===== src/rtl/uart_pkg.sv =====
// Shared types and sizing helpers for the UART transmit scheduler.
package uart_pkg;

   // Scheduler FSM states.
   typedef enum logic [2:0] {
      StIdle,
      StRecfg,
      StSettle,
      StStart,
      StWaitBusy,
      StWaitDone
   } state_t;

   // Baud select code driven to the baud generator.
   typedef logic [1:0] baudsel_t;

   localparam baudsel_t BAUD_INIT_DEF = 2'd1;

   // Settle counter width; covers settle counts up to 15.
   localparam int unsigned SETTLE_CW = 4;

   // Width of a counter that must hold values 0..maxval.
   function automatic int unsigned cnt_width(input int unsigned maxval);
      return (maxval < 2) ? 1 : $clog2(maxval + 1);
   endfunction

endpackage


===== src/rtl/rr_arbiter.sv =====
// Combinational round-robin arbiter: the first asserted request after 'last' wins.
module rr_arbiter #(
   parameter int unsigned N = 4
) (
   input  logic [N-1:0]         req,
   input  logic [$clog2(N)-1:0] last,
   output logic [N-1:0]         gnt,
   output logic [$clog2(N)-1:0] idx
);

   localparam int unsigned IW = $clog2(N);

   logic [IW-1:0] j;

   // Walk from lowest priority (last itself) to highest (last+1) so the nearest request
   // overwrites any earlier candidate.
   always_comb begin
      gnt = '0;
      idx = '0;
      j   = '0;
      for (int k = int'(N); k >= 1; k--) begin
         j = IW'((int'(last) + k) % int'(N));
         if (req[j]) begin
            gnt    = '0;
            gnt[j] = 1'b1;
            idx    = j;
         end
      end
   end

endmodule


===== src/rtl/uart_tx_sched.sv =====
// Shares one UART transmitter and baud generator among N requesters, retuning the baud
// rate per transfer and waiting for the generator to settle before starting the byte.
module uart_tx_sched
   import uart_pkg::*;
#(
   parameter int unsigned N         = 4,
   parameter int unsigned SETTLE    = 2,
   parameter int unsigned BUSY_TO   = 64,
   parameter baudsel_t    BAUD_INIT = BAUD_INIT_DEF
) (
   input  logic                 clk,
   input  logic                 rstb,
   input  logic [N-1:0]         req,
   input  logic [2*N-1:0]       req_baud,
   input  logic [8*N-1:0]       req_data,
   output logic [N-1:0]         gnt,
   output logic [1:0]           baudsel,
   output logic                 bg_clr,
   input  logic                 bclk,
   output logic                 tx_start,
   output logic [7:0]           tx_data,
   input  logic                 tx_busy,
   output logic [$clog2(N)-1:0] owner,
   output logic                 busy,
   output logic                 err
);

   localparam int unsigned IW  = $clog2(N);
   localparam int unsigned TOW = cnt_width(BUSY_TO);

   state_t                state_q, state_d;
   baudsel_t              baudsel_q, baudsel_d;
   baudsel_t              baud_q, baud_d;
   logic [IW-1:0]         last_q, last_d;
   logic [IW-1:0]         owner_q, owner_d;
   logic [7:0]            data_q, data_d;
   logic [SETTLE_CW-1:0]  settle_q, settle_d;
   logic [SETTLE_CW-1:0]  settle_inc;
   logic [TOW-1:0]        to_q, to_d;
   logic                  bclk_q;
   logic                  bclk_rise;
   logic [N-1:0]          gnt_q, gnt_d;
   logic                  tx_start_q, tx_start_d;
   logic                  bg_clr_q, bg_clr_d;
   logic                  err_q, err_d;

   logic [N-1:0]          arb_gnt;
   logic [IW-1:0]         arb_idx;
   logic                  arb_valid;
   baudsel_t              win_baud;
   logic [7:0]            win_data;

   rr_arbiter #(
      .N(N)
   ) u_arb (
      .req  (req),
      .last (last_q),
      .gnt  (arb_gnt),
      .idx  (arb_idx)
   );

   assign arb_valid  = |arb_gnt;
   assign win_baud   = req_baud[2*arb_idx +: 2];
   assign win_data   = req_data[8*arb_idx +: 8];
   assign bclk_rise  = bclk & ~bclk_q;
   assign settle_inc = settle_q + 1'b1;

   // Next-state and registered-output decode for the scheduler FSM.
   always_comb begin
      state_d    = state_q;
      baudsel_d  = baudsel_q;
      baud_d     = baud_q;
      last_d     = last_q;
      owner_d    = owner_q;
      data_d     = data_q;
      settle_d   = settle_q;
      to_d       = to_q;
      gnt_d      = '0;
      tx_start_d = 1'b0;
      bg_clr_d   = 1'b0;
      err_d      = 1'b0;
      unique case (state_q)
         StIdle: begin
            if (arb_valid) begin
               owner_d = arb_idx;
               data_d  = win_data;
               baud_d  = win_baud;
               state_d = (win_baud == baudsel_q) ? StStart : StRecfg;
            end
         end
         StRecfg: begin
            baudsel_d = baud_q;
            bg_clr_d  = 1'b1;
            settle_d  = '0;
            state_d   = StSettle;
         end
         StSettle: begin
            if (bclk_rise) begin
               settle_d = settle_inc;
               if (settle_inc == SETTLE_CW'(SETTLE)) begin
                  state_d = StStart;
               end
            end
         end
         StStart: begin
            // A requester that gave up while we retuned forfeits the slot; the pointer
            // stays put so it wins again if it comes back.
            if (req[owner_q]) begin
               tx_start_d     = 1'b1;
               gnt_d[owner_q] = 1'b1;
               last_d         = owner_q;
               to_d           = '0;
               state_d        = StWaitBusy;
            end else begin
               state_d = StIdle;
            end
         end
         StWaitBusy: begin
            if (tx_busy) begin
               state_d = StWaitDone;
            end else if (to_q == TOW'(BUSY_TO - 1)) begin
               err_d   = 1'b1;
               state_d = StIdle;
            end else begin
               to_d = to_q + 1'b1;
            end
         end
         StWaitDone: begin
            if (!tx_busy) begin
               state_d = StIdle;
            end
         end
         default: state_d = StIdle;
      endcase
   end

   // State, latch and pulse registers; reset is synchronous and active-high.
   always_ff @(posedge clk) begin
      if (rstb) begin
         state_q    <= StIdle;
         baudsel_q  <= BAUD_INIT;
         baud_q     <= BAUD_INIT;
         last_q     <= IW'(N - 1);
         owner_q    <= '0;
         data_q     <= '0;
         settle_q   <= '0;
         to_q       <= '0;
         bclk_q     <= 1'b0;
         gnt_q      <= '0;
         tx_start_q <= 1'b0;
         bg_clr_q   <= 1'b0;
         err_q      <= 1'b0;
      end else begin
         state_q    <= state_d;
         baudsel_q  <= baudsel_d;
         baud_q     <= baud_d;
         last_q     <= last_d;
         owner_q    <= owner_d;
         data_q     <= data_d;
         settle_q   <= settle_d;
         to_q       <= to_d;
         bclk_q     <= bclk;
         gnt_q      <= gnt_d;
         tx_start_q <= tx_start_d;
         bg_clr_q   <= bg_clr_d;
         err_q      <= err_d;
      end
   end

   assign gnt      = gnt_q;
   assign baudsel  = baudsel_q;
   assign bg_clr   = bg_clr_q;
   assign tx_start = tx_start_q;
   assign tx_data  = data_q;
   assign owner    = owner_q;
   assign busy     = (state_q != StIdle);
   assign err      = err_q;

endmodule


===== config.mk =====
export PLATFORM = ihp-sg13g2
export DESIGN_NAME = uart_tx_sched
export DESIGN_NICKNAME = d
export VERILOG_FILES = /design/src/rtl/uart_pkg.sv /design/src/rtl/rr_arbiter.sv /design/src/rtl/uart_tx_sched.sv
export SDC_FILE = /design/constraint.sdc
export NUM_CORES = 1
export LEC_CHECK = 0
export BUFFER_PORTS_ARGS = -buffer_cell sg13g2_buf_4
export CAP_MARGIN = 20
export CORE_MARGIN = 20
export CORE_UTILIZATION = 56
export DETAILED_ROUTE_END_ITERATION = 7
export GPL_TIMING_DRIVEN = 0
export PLACE_DENSITY = 0.86
export SETUP_SLACK_MARGIN = 0.02
export SYNTH_ARGS = -nofsm -noshare
export SYNTH_HDL_FRONTEND = slang
export SYNTH_SLANG_ARGS = --single-unit

===== constraint.sdc =====
create_clock -name clk -period 2.95 [get_ports clk]
set_clock_uncertainty 0.2 [all_clocks]
set_input_delay 0.1475 -clock clk [delete_from_list [all_inputs] [get_ports clk]]
set_output_delay 0.1475 -clock clk [all_outputs]
set_load 0.01 [all_outputs]

### After elaboration in Yosys (flattened, before gate mapping)

Index checks and enable logic that the tools add are counted.

| cells by class | value |
|---|---|
| shift-type cells | 2 |
| $lt $le $gt $ge | 10 |
| reductions and logical operators | 18 |
| bitwise operators | 5 |
| $add $sub $neg | 6 |
| muxes and demuxes | 46 |
| eq/ne operators | 16 |

Operators with widths:

| operator | number |
|---|---|
| indexed part select 32 x 6 -> 8 bit | 1 |
| 2-to-1 mux 3 bit | 7 |
| 2-to-1 mux 7 bit | 3 |
| 2-to-1 mux 4 bit | 5 |
| one-hot mux 3 bit (6 select lines) | 1 |
| < comparator 2 x 3 -> 1 bit, second input constant | 5 |
| != test 2 bit, second input constant | 7 |
| one-hot mux 7 bit (2 select lines) | 1 |
| 2-to-1 mux 1 bit | 13 |
| binary-select mux 1 bit (select 2 bit) | 5 |
| demux 1 bit (select 2 bit) | 5 |
| greater-or-equal comparator 2 x 1 -> 1 bit, second input constant | 5 |
| 2-to-1 mux 2 bit | 5 |
| one-hot mux 4 bit (2 select lines) | 1 |
| indexed part select 8 x 4 -> 2 bit | 1 |
| adder 7 x 1 -> 7 bit, second input constant | 1 |
| == test 7 x 6 -> 1 bit, second input constant | 1 |
| == test 3 x 2 -> 1 bit, second input constant | 2 |
| == test 3 bit, second input constant | 2 |
| AND reduction 2 bit | 3 |
| OR reduction 3 bit | 2 |
| logical AND 1 bit | 5 |
| AND reduction 5 bit | 1 |
| adder 2 x 1 -> 2 bit, second input constant | 2 |
| 14 further kinds | 19 |

| storage, ports and cells | value |
|---|---|
| input bits | 48 |
| bits in registers | 38 |
| output and inout bits | 20 |

### Depth between registers and ports, before layout

Gate-level depths: netlist of run 1.

| depth | value |
|---|---|
| depth after elaboration | 12 |
| gate-level depth with buffers | 9 |
| mapped depth without buffers | 7 |

### Cells and area by module

From an unflattened synthesis of run 1, not the netlist that was laid out.

| second synthesis, totals | value |
|---|---|
| cells, all modules | 246 |
| area total of the unflattened synthesis | 4093.2 um^2 |

By module, submodules not included:

| module | instances | area each (um^2) | cells each |
|---|---|---|---|
| uart_tx_sched | 1 | 3754.0 | 210 |
| rr_arbiter | 1 | 339.2 | 36 |

### Worst setup path after synthesis of run 1

OpenSTA, ideal clock, no wires.

| path | value |
|---|---|
| path kind | register -> register |
| start point | register last_q[0] |
| end point | register state_q[1] |
| stages on the path, launching flop included | 10 |
| required time | 2634 ps |
| arrival | 1161 ps |
| setup slack | 1473 ps |
| cell sequence | dfrbpq_1 > nand2b_1 > o21ai_1 > a221oi_1 > buf_2 > buf_16 > mux4_1 > xor2_1 > nor4_1 > or2_1 |

| between the ends | value |
|---|---|
| cells in the longest elaborated chain, start to end | 12 |
| elaborated cells between the ends (all ways) | 48 |
| classes of those cells | 4 x add/sub; 8 x order compare; 2 x eq/ne; 1 x shift; 27 x mux; 6 x reduce/logical |

RTL lines:

| what | line | source |
|---|---|---|
| start: declaration | uart_tx_sched.sv:34 | `logic [IW-1:0] last_q, last_d;` |
| start signal: assignment | uart_tx_sched.sv:143 | `last_q <= IW'(N - 1);` |
| start signal: assignment | uart_tx_sched.sv:157 | `last_q <= last_d;` |
| adder 2 x 1 -> 2 bit | rr_arbiter.sv:22 | `j = IW'((int'(last) + k) % int'(N));` |
| binary-select mux 1 bit (select 2 bit) (tied with other cells) | rr_arbiter.sv:23 | `if (req[j]) begin` |
| 2-to-1 mux 1 bit (not written as such) or logical AND 1 bit (tied branches) | rr_arbiter.sv:23, rr_arbiter.sv:25 |  |
| 2-to-1 mux 2 bit or 2-to-1 mux 1 bit (tied branches) | rr_arbiter.sv:23, rr_arbiter.sv:25 |  |
| 2-to-1 mux 2 bit or demux 1 bit (select 2 bit) (tied branches) | rr_arbiter.sv:23, rr_arbiter.sv:25 |  |
| 2-to-1 mux 2 bit or 2-to-1 mux 4 bit (tied branches) (2 in series) | rr_arbiter.sv:23 |  |
| indexed part select 8 x 4 -> 2 bit or 2-to-1 mux 4 bit (tied branches) | uart_tx_sched.sv:63, rr_arbiter.sv:23 |  |
| == test 2 bit or 2-to-1 mux 4 bit (tied branches) | uart_tx_sched.sv:88, rr_arbiter.sv:23 |  |
| 2-to-1 mux 2 bit or OR reduction 4 bit (tied branches) | uart_tx_sched.sv:88, uart_tx_sched.sv:62 |  |
| 2-to-1 mux 3 bit or != test 2 bit (tied branches) | n/a |  |
| one-hot mux 3 bit (6 select lines) or AND reduction 5 bit (tied branches) | n/a |  |
| end signal: assignment | uart_tx_sched.sv:140 | `state_q <= StIdle;` |
| end signal: assignment | uart_tx_sched.sv:154 | `state_q <= state_d;` |
| end: declaration | uart_tx_sched.sv:31 | `state_t state_q, state_d;` |

Parallel ways exist; a longest one is shown, timed or not. The select of a mux whose other input is x is not followed.
A chain may end at the register's enable or synchronous reset.

### Final worst setup path of run 1

Ends and elaborated chain as after synthesis.

==> results of run 1 <==
tightest hold or removal path: stages:
cell	delay [ns]
buf_4	0.06
mux4_1	0.17
nand2_1	0.04
a21oi_1	0.05
how the worst max path moves through the flow:
stage,from,endpoint,slack (ns),depth (start not counted)
floorplan,last_q[0],state_q[1],1.47,9
global placement,req[1],state_q[1],1.35,9
detailed placement,req[1],state_q[1],0.94,10
CTS,last_q[0],state_q[1],0.97,10
global route,last_q[0],state_q[1],0.85,10
finish,last_q[0],state_q[1],0.94,10
layer usage:
layer,track usage,wire [µm],up-vias,share of wire
Metal4,0,117,0,0.014
Metal5,0,0,-,0
Metal2,0.205,4280,797,0.53
Metal1,-,-,975,-
Metal3,0.133,3730,31,0.46
where the power goes:
group | total [mW] | internal [mW] | switching, mW
Combinational | 0.494 | 0.254 | 0.240
Clock | 0.228 | 0.114 | 0.114
Sequential | 0.869 | 0.817 | 0.0519
Total | 1.59 | 1.19 | 0.406
through the flow:
step                cell area [µm²]  setup slack [ns]  power [mW]  std cells  hold slack [ns]
detailed placement             5030             0.937        1.37        318           0.0920
global placement               4970              1.35        1.33        310           0.0826
finish                         5240             0.938        1.59        333           0.0734
CTS                            5240             0.968        1.60        333           0.0672
global route                   5240             0.848        1.67        333           0.0662
floorplan                      4020              1.47        1.16        244          0.00810
sequential cells by signal (all words and copies together), names as in the netlist:
signal and count:
baud_q 2, baudsel 2, bclk_q 1, bg_clr 1, err 1, gnt 4, last_q 2, owner 2
settle_q 4, state_q 3, to_q 7, tx_data 8, tx_start 1
final cells by class:
| type | instances | area (µm²) |
|---|---|---|
| Buffer | 10 | 116 |
| Clock buffer | 9 | 131 |
| Clock inverter | 2 | 10.9 |
| Fill cell | 231 | 931 |
| Inverter | 6 | 32.7 |
| Multi-Input combinational cell | 152 | 1730 |
| Sequential cell | 38 | 1860 |
| Tie cell | 38 | 276 |
| Timing Repair Buffer | 78 | 1080 |
logic make-up after synthesis:
group / Yosys count / share of synthesized area
AND/OR/NAND/NOR: 100 / 0.221
flip-flops: 38 / 0.497
AO/OA/AOI/OAI: 27 / 0.0692
multiplexers: 16 / 0.136
buffers and inverters: 16 / 0.0397
XOR/XNOR: 9 / 0.0349
other: 1 / 0.00194
placed cells by master, fill, tap and decap left out, types with 5 or more instances in the layout:
| cell | Yosys | routed |
|---|---|---|
| buf_4 | 0 | 75 |
| dfrbpq_1 | 38 | 38 |
| tiehi | 1 | 38 |
| nand2_1 | 37 | 37 |
| nor2_1 | 22 | 22 |
| a21oi_1 | 16 | 16 |
| buf_1 | 6 | 14 |
| mux4_1 | 11 | 11 |
| inv_1 | 6 | 8 |
| or2_1 | 8 | 8 |
| o21ai_1 | 7 | 7 |
| xor2_1 | 7 | 7 |
| nand2b_1 | 6 | 6 |
| nor2b_1 | 5 | 5 |
| mux2_1 | 5 | 5 |
| nor3_1 | 5 | 5 |
| nor4_1 | 5 | 5 |
==> flow_metrics.env, run 1 <==
export IMPL_antenna_found_initial=0
export IMPL_port_buffers=66
export IMPL_hold_depth=4
export IMPL_coreArea_um2=6170
export IMPL_clkSlewWorstSetupHoldPaths_ns=0.04
export IMPL_cp_cell_sequence="nand2b_1 -> o21ai_1 -> a221oi_1 -> buf_2 -> buf_16 -> buf_1 -> mux4_1 -> xor2_1 -> nor4_1 -> or2_1"
export IMPL_place_congestion=0.606
export IMPL_first_pass_iters=4
export IMPL_grt_overflow=0
export IMPL_first_iter_violations=74
export IMPL_ios=68
export IMPL_cpMaxStageDelayCell="mux4_1"
export IMPL_wl_per_cell_um=24.4
export IMPL_post_cts_resized=0
export IMPL_cts_buffer_depth=2
export IMPL_yosysTopAreaCell="dfrbpq_1"
export IMPL_ant_nets=0
export IMPL_hold_buffers=4
export IMPL_min_delay_start="req_data[14]"
export IMPL_ys_top_cells_by_area="dfrbpq_1, mux4_1, nand2_1"
export IMPL_yosysMostFrequentCell="dfrbpq_1"
export IMPL_fmax_mhz=497
export IMPL_taps=0
export IMPL_slowest_delay_ns=0.35
export IMPL_synth_distinct_cells=28
export IMPL_grt_pass1_wl_mm=12.9
export IMPL_rsz0062_at_grt="false"
export IMPL_fin_util=0.849
export IMPL_path_class="flop to flop"
export IMPL_post_route_period_util=0.682
export IMPL_rr_endpoint="state_q[1]"
export IMPL_cp_end_kind="flop"
export IMPL_cts_htree_levels=3
export IMPL_arrival_ns=1.93
export IMPL_maxSlewHeadroom=0.849
export IMPL_dieArea_um2=14800
export IMPL_drive_above_1_share=0.237
export IMPL_cts_setup_buffers=0
export IMPL_yosys_warnings=1
export IMPL_synth_main_ff_cell="dfrbpq_1"
export IMPL_fanout_violations=0
export IMPL_seq_area_frac_synth=0.497
export IMPL_tightest_slew_ns=0.379
export IMPL_clkSinkCount=38
export IMPL_hp_class="input port to flop"
export IMPL_nNetsFinal=381
export IMPL_cts_tree="built"
export IMPL_setup_tns_final_ns=0
export IMPL_grt_start_max_net_pins=9
export IMPL_viasPerCell=5.41
export IMPL_drc=0
export IMPL_outcome="finished clean"
export IMPL_worstSkewPairLatency_ns=0.23
export IMPL_vias=1803
export IMPL_dp_hpwl_mm=6.55
export IMPL_avgSynthCellArea_um2=18.1
export IMPL_cts_buffers=9
export IMPL_cp_max_fo=8
export IMPL_critPathBufInv=3
export IMPL_rows=20
export IMPL_max_cap_viol_count=0
export IMPL_die_width_um=122
export IMPL_synth_common_cells="dfrbpq_1, nand2_1, nor2_1, a21oi_1, mux4_1"
export IMPL_cts_root_buf="buf_4"
export IMPL_holdPathEnd="tx_data[6]"
export IMPL_syn2layout_area_growth_pct=39.8
export IMPL_grt_pass1_vias=1903
export IMPL_syn_area_um2=3750
export IMPL_critPathRequiredTime_ns=2.86
export IMPL_crit_family="buffers and inverters"
export IMPL_p_leak_nw=99.5
export IMPL_antenna_cells=0
export IMPL_setup_viol=0
export IMPL_slew_viol_final=0
export IMPL_wirelength_mm=8.12
export IMPL_r2r_slack_ns=0.94
export IMPL_hold_viol=0
export IMPL_irDropWorstVdd_mv=2.06
export IMPL_grtUsageTotal=0.0823
export IMPL_start_kind="flop"
export IMPL_r2r_start="last_q[0]"
export IMPL_yosysTopAreaCellShare=0.497
export IMPL_power_density_nw_per_um2=304
export IMPL_reg2regPathDepth=10
export IMPL_layout_min_cycle_time_ns=2.01
export IMPL_syn_inst=207
export IMPL_synth_seq_cells=38
export IMPL_die_h_um=122
export IMPL_start_util=0.607
No activity file was read; power rests on OpenSTA's default activity.
==> run 2, diff against run 1 <==
- CORE_ASPECT_RATIO: unset -> 1.75
- CORE_UTILIZATION: 56 -> 47
- PLACE_DENSITY: 0.86 -> 0.77
- clock period: 2.95 -> 1.7 ns (I/O delays scaled with it)
==> flow_metrics.env, run 2 (synthesized netlist as in run 1, its figures left out) <==
export IMPL_outcome="finished clean"
export IMPL_vias=1727
export IMPL_dp_hpwl_mm=6.53
export IMPL_fanout_violations=0
export IMPL_cp_cell_sequence="nand2b_1 -> o21ai_1 -> a221oi_1 -> buf_2 -> buf_16 -> mux4_1 -> xor2_1 -> nor4_1 -> or2_1"
export IMPL_dp_cells=318
export IMPL_whs_ns=0.0137
export IMPL_rows=30
export IMPL_viasPerCell=5.12
export IMPL_clkSinkCount=38
export IMPL_maxSlewHeadroom=0.900
export IMPL_die_width_um=107
export IMPL_ant_nets=0
export IMPL_die_h_um=158
export IMPL_max_cap_viol_count=0
export IMPL_hp_class="input port to flop"
export IMPL_first_iter_violations=82
export IMPL_worstSkewPairLatency_ns=0.22
export IMPL_drive_above_1_share=0.240
export IMPL_antenna_found_initial=0
export IMPL_cpMaxStageDelayCell="mux4_1"
export IMPL_grt_pass1_vias=1741
export IMPL_taps=0
export IMPL_grt_pass1_wl_mm=12.0
export IMPL_largest_reg_flops=8
export IMPL_tightest_slew_ns=0.252
export IMPL_irDropWorstVdd_mv=7.44
export IMPL_multi_input_area_um2=1730
export IMPL_wl_per_cell_um=23.3
export IMPL_nNetsFinal=385
export IMPL_r2r_start="last_q[0]"
export IMPL_place_ws_ns=-0.0685
export IMPL_antenna_cells=0
export IMPL_fin_ws_ns=0.105
export IMPL_path_class="flop to flop"
export IMPL_start_util=0.492
export IMPL_start_kind="flop"
export IMPL_wirelength_mm=7.87
export IMPL_cts_root_buf="buf_4"
export IMPL_clkSlewWorstSetupHoldPaths_ns=0.04
export IMPL_p_leak_nw=181
export IMPL_fmax_mhz=627
export IMPL_post_route_period_util=0.938
export IMPL_cp_end_kind="flop"
export IMPL_drc=0
export IMPL_grtUsageTotal=0.0687
export IMPL_seq_area_um2=1860
export IMPL_layout_commonest_cell="buf_4"
export IMPL_slew_viol_final=0
export IMPL_rsz0062_at_grt="false"
export IMPL_cts_buffers=9
export IMPL_cts_tree="built"
export IMPL_dieArea_um2=17000
export IMPL_cts_htree_levels=3
export IMPL_grt_overflow=0
export IMPL_grt_start_max_net_pins=9
export IMPL_power_total_mw=2.75
export IMPL_critPathRequiredTime_ns=1.61
export IMPL_final_cells=337
export IMPL_coreArea_um2=7620
export IMPL_power_density_nw_per_um2=519
export IMPL_cts_buffer_depth=2
export IMPL_n_fill_cell=362
export IMPL_layout_min_cycle_time_ns=1.60
export IMPL_ios=68
export IMPL_syn2layout_area_growth_pct=41.3
export IMPL_arrival_ns=1.50
export IMPL_hold_viol=0
export IMPL_layout_common_cells="buf_4, dfrbpq_1, tiehi"
export IMPL_cp_max_fo=3
export IMPL_port_buffers=66
export IMPL_slowest_delay_ns=0.24
export IMPL_place_congestion=0.577
export IMPL_first_pass_iters=4
export IMPL_startpoint="last_q[0]"
export IMPL_setup_viol=0
export IMPL_min_delay_start="req_data[14]"
run 2: layer usage:
| layer | global-route usage | vias up | part of all wire | routed length (µm) |
|---|---|---|---|---|
| Metal1 | - | 983 | - | - |
| Metal4 | 0 | 0 | 0.013 | 102 |
| Metal2 | 0.194 | 715 | 0.61 | 4800 |
| Metal5 | 0 | - | 0 | 0 |
| Metal3 | 0.0926 | 29 | 0.38 | 2970 |
run 2: area by class of cell:
| class | instances | area share |
|---|---|---|
| Clock inverter | 2 | 0.00206 |
| Multi-Input combinational cell | 152 | 0.327 |
| Timing Repair Buffer | 82 | 0.215 |
| Inverter | 6 | 0.00617 |
| Tie cell | 38 | 0.0521 |
| Clock buffer | 9 | 0.0247 |
| Buffer | 10 | 0.0219 |
| Sequential cell | 38 | 0.352 |
run 2: timing repair:
item	4_1_cts	5_1_grt
hold buffers	4	2
endpoints found under the setup margin	7	8
resized for setup	1	2
hold endpoints to repair	16	1
pin swaps	0	1
setup buffers	0	2
run 2: final timing paths:
path,to,slack (ns),depth (start not counted)
worst min-delay path,tx_data[6],0.01,4
worst max-delay path,state_q[1],0.10,9
worst min register to register,tx_data[6],0.10,2
worst max register to register,state_q[1],0.10,9
run 2: worst max-delay path: cells and delay by family (launching register included):
family | cells | cell delay [ns]
muxes | 1 | 0.24
buffers and inverters | 2 | 0.24
AOI/OAI and AO/OA | 2 | 0.18
xor gates and xnor gates | 1 | 0.11
and+or+nand+nor | 3 | 0.30
DFF | 1 | 0.21
run 2: metrics by stage:
step	instance area (µm²)	util	TNS [ns]
final	5290	0.695	0
after global routing	5290	0.695	0
after global placement	4970	0.653	0
after CTS	5240	0.688	0
after floorplan	4020	-	0
after detailed placement	5030	0.660	-0.428
run 2: where the power goes:
| part | total, mW | switching [mW] | internal, mW |
|---|---|---|---|
| Clock | 0.390 | 0.192 | 0.197 |
| Combinational | 0.855 | 0.411 | 0.445 |
| Sequential | 1.50 | 0.0821 | 1.42 |
| Total | 2.75 | 0.685 | 2.06 |
==> run 3, diff against run 2 <==
- CORE_UTILIZATION: 47 -> 35
- PLACE_DENSITY: 0.77 -> unset
==> flow_metrics.env, run 3 (synthesized netlist as in run 1, its figures left out) <==
export IMPL_fin_ws_ns=0.0865
export IMPL_cts_buffers=9
export IMPL_place_congestion=0.585
export IMPL_pwr_share_comb=0.315
export IMPL_start_kind="flop"
export IMPL_taps=0
export IMPL_pwr_share_seq=0.543
export IMPL_dr_wl_metal3_mm=3.14
export IMPL_multi_input_area_um2=1730
export IMPL_start_util=0.364
export IMPL_grt_pass1_wl_mm=12.1
export IMPL_nNetsFinal=391
export IMPL_arrival_ns=1.52
export IMPL_grt_pass1_vias=1785
export IMPL_max_cap_viol_count=0
export IMPL_n_fill_cell=596
export IMPL_outcome="finished clean"
export IMPL_grt_start_max_net_pins=9
export IMPL_place_ws_ns=-0.0928
export IMPL_viasPerCell=5.07
export IMPL_swShare=0.251
export IMPL_slew_viol_final=0
export IMPL_layout_commonest_cell="buf_4"
export IMPL_power_density_nw_per_um2=511
export IMPL_first_iter_violations=87
export IMPL_rows=35
export IMPL_cts_buffer_depth=2
export IMPL_fmax_mhz=620
export IMPL_cts_tree="built"
export IMPL_dp_hpwl_mm=6.76
export IMPL_tightest_slew_ns=0.297
export IMPL_dieArea_um2=20900
export IMPL_grt_overflow=0
export IMPL_irDropWorstVdd_mv=6.07
export IMPL_layout_common_cells="buf_4, dfrbpq_1, tiehi"
export IMPL_ant_nets=0
export IMPL_hp_class="input port to flop"
export IMPL_seq_area_um2=1860
export IMPL_power_switching_mw=0.693
export IMPL_worstSkewPairLatency_ns=0.22
export IMPL_r2r_start="last_q[0]"
export IMPL_drc=0
export IMPL_vias=1740
export IMPL_cp_cell_sequence="nand2b_1 -> o21ai_1 -> a221oi_1 -> buf_2 -> buf_16 -> mux4_1 -> xor2_1 -> nor4_1 -> or2_1"
export IMPL_drive_above_1_share=0.233
export IMPL_wirelength_mm=8.04
export IMPL_critPathRequiredTime_ns=1.61
export IMPL_r2r_slack_ns=0.09
export IMPL_clkSinkCount=38
export IMPL_grtUsageTotal=0.0547
export IMPL_cp_max_fo=3
export IMPL_maxSlewHeadroom=0.882
export IMPL_largest_reg_flops=8
export IMPL_p_clk_frac=0.142
export IMPL_rr_endpoint="state_q[1]"
export IMPL_reg2regPathDepth=9
export IMPL_setup_viol=0
export IMPL_hold_viol=0
export IMPL_power_total_mw=2.76
export IMPL_post_route_period_util=0.949
export IMPL_cpMaxStageDelayCell="mux4_1"
export IMPL_antenna_found_initial=0
export IMPL_cp_end_kind="flop"
export IMPL_metal2_length_mm=4.81
export IMPL_port_buffers=66
export IMPL_fanout_violations=0
export IMPL_wl_per_cell_um=23.4
export IMPL_crit_path_end="state_q[1]"
export IMPL_rsz0062_at_grt="true"
export IMPL_startpoint="last_q[0]"
export IMPL_metal4_length_um=86
export IMPL_final_area_um2=5410
export IMPL_die_h_um=177
export IMPL_die_width_um=118
export IMPL_syn2layout_area_growth_pct=44.4
export IMPL_layout_min_cycle_time_ns=1.61
export IMPL_coreArea_um2=10300
export IMPL_slowest_delay_ns=0.24
export IMPL_cellInternalPower_mw=2.07
export IMPL_antenna_cells=0
export IMPL_clkSlewWorstSetupHoldPaths_ns=0.04
export IMPL_placed_cell_area_um2=5030
export IMPL_p_leak_nw=336
export IMPL_cts_htree_levels=3
export IMPL_first_pass_iters=4
export IMPL_cts_root_buf="buf_4"
export IMPL_path_class="flop to flop"
export IMPL_ios=68
## run 3: changes by cell type in the layout (fill, tap and decap cells not counted), sizes merged
| cell | previous run | this run |
|---|---|---|
| dlygate4sd3 | 6 | 14 |
| buf | 95 | 93 |
## run 3: worst max-delay path, delay by kind of cell, from the launching register on
kind / cells / cell delay [ns]
compound gates: 2 / 0.20
xor+xnor: 1 / 0.11
buf+inv: 2 / 0.24
flops: 1 / 0.20
mux: 1 / 0.24
simple gates: 3 / 0.32
## run 3: area by class of cell
| type | count | area share |
|---|---|---|
| Clock inverter | 2 | 0.00201 |
| Sequential cell | 38 | 0.344 |
| Inverter | 6 | 0.00604 |
| Timing Repair Buffer | 88 | 0.231 |
| Tie cell | 38 | 0.0510 |
| Clock buffer | 9 | 0.0242 |
| Buffer | 10 | 0.0215 |
| Multi-Input combinational cell | 152 | 0.320 |
## run 3: how the worst min path moves through the flow
stage / endpoint / startpoint / cells past startpoint / slack (ns)
detailed placement: bclk_q / bclk / 2 / 0.05
global route: tx_data[4] / req_data[20] / 4 / 0.0007
CTS: tx_data[4] / req_data[4] / 4 / 0.0007
global placement: bclk_q / bclk / 2 / 0.04
floorplan: err / tx_busy / 1 / -0.05
finish: tx_data[2] / req_data[2] / 4 / 0.01
## run 3: per-layer routing
metal   share of wire  vias to the layer above  track usage
Metal3           0.39                       23       0.0768
Metal4          0.011                        0            0
Metal2           0.60                      730        0.152
Metal5              0                        -            0
Metal1              -                      987            -
## run 3: timing repair
item,4_1_cts,5_1_grt
hold buffers,8,6
endpoints found under the hold margin,19,3
setup buffers,0,0
endpoints found under the setup margin,7,8
pin swaps,0,0
gates cloned,0,0
gates resized for setup,1,1
## run 3: power groups by stage
stage                     Clock, mW  Sequential, mW  Combinational (mW)
after CTS                     0.408            1.50               0.870
after floorplan                   0            1.51               0.493
final                         0.392            1.50               0.871
after global routing          0.439            1.51               0.948
after detailed placement          0            1.52               0.857
after global placement            0            1.51               0.815
## run 3: stage by stage
stage	hold slack [ns]	TNS, ns	utilization	instances
4_1_cts	0.000745	0	0.516	337
3_5_place_dp	0.0474	-0.593	0.489	318
2_1_floorplan	-0.0544	0	-	244
5_1_grt	0.000729	0	0.526	343
6_report	0.0149	0	0.526	343
3_3_place_gp	0.0433	0	0.483	310
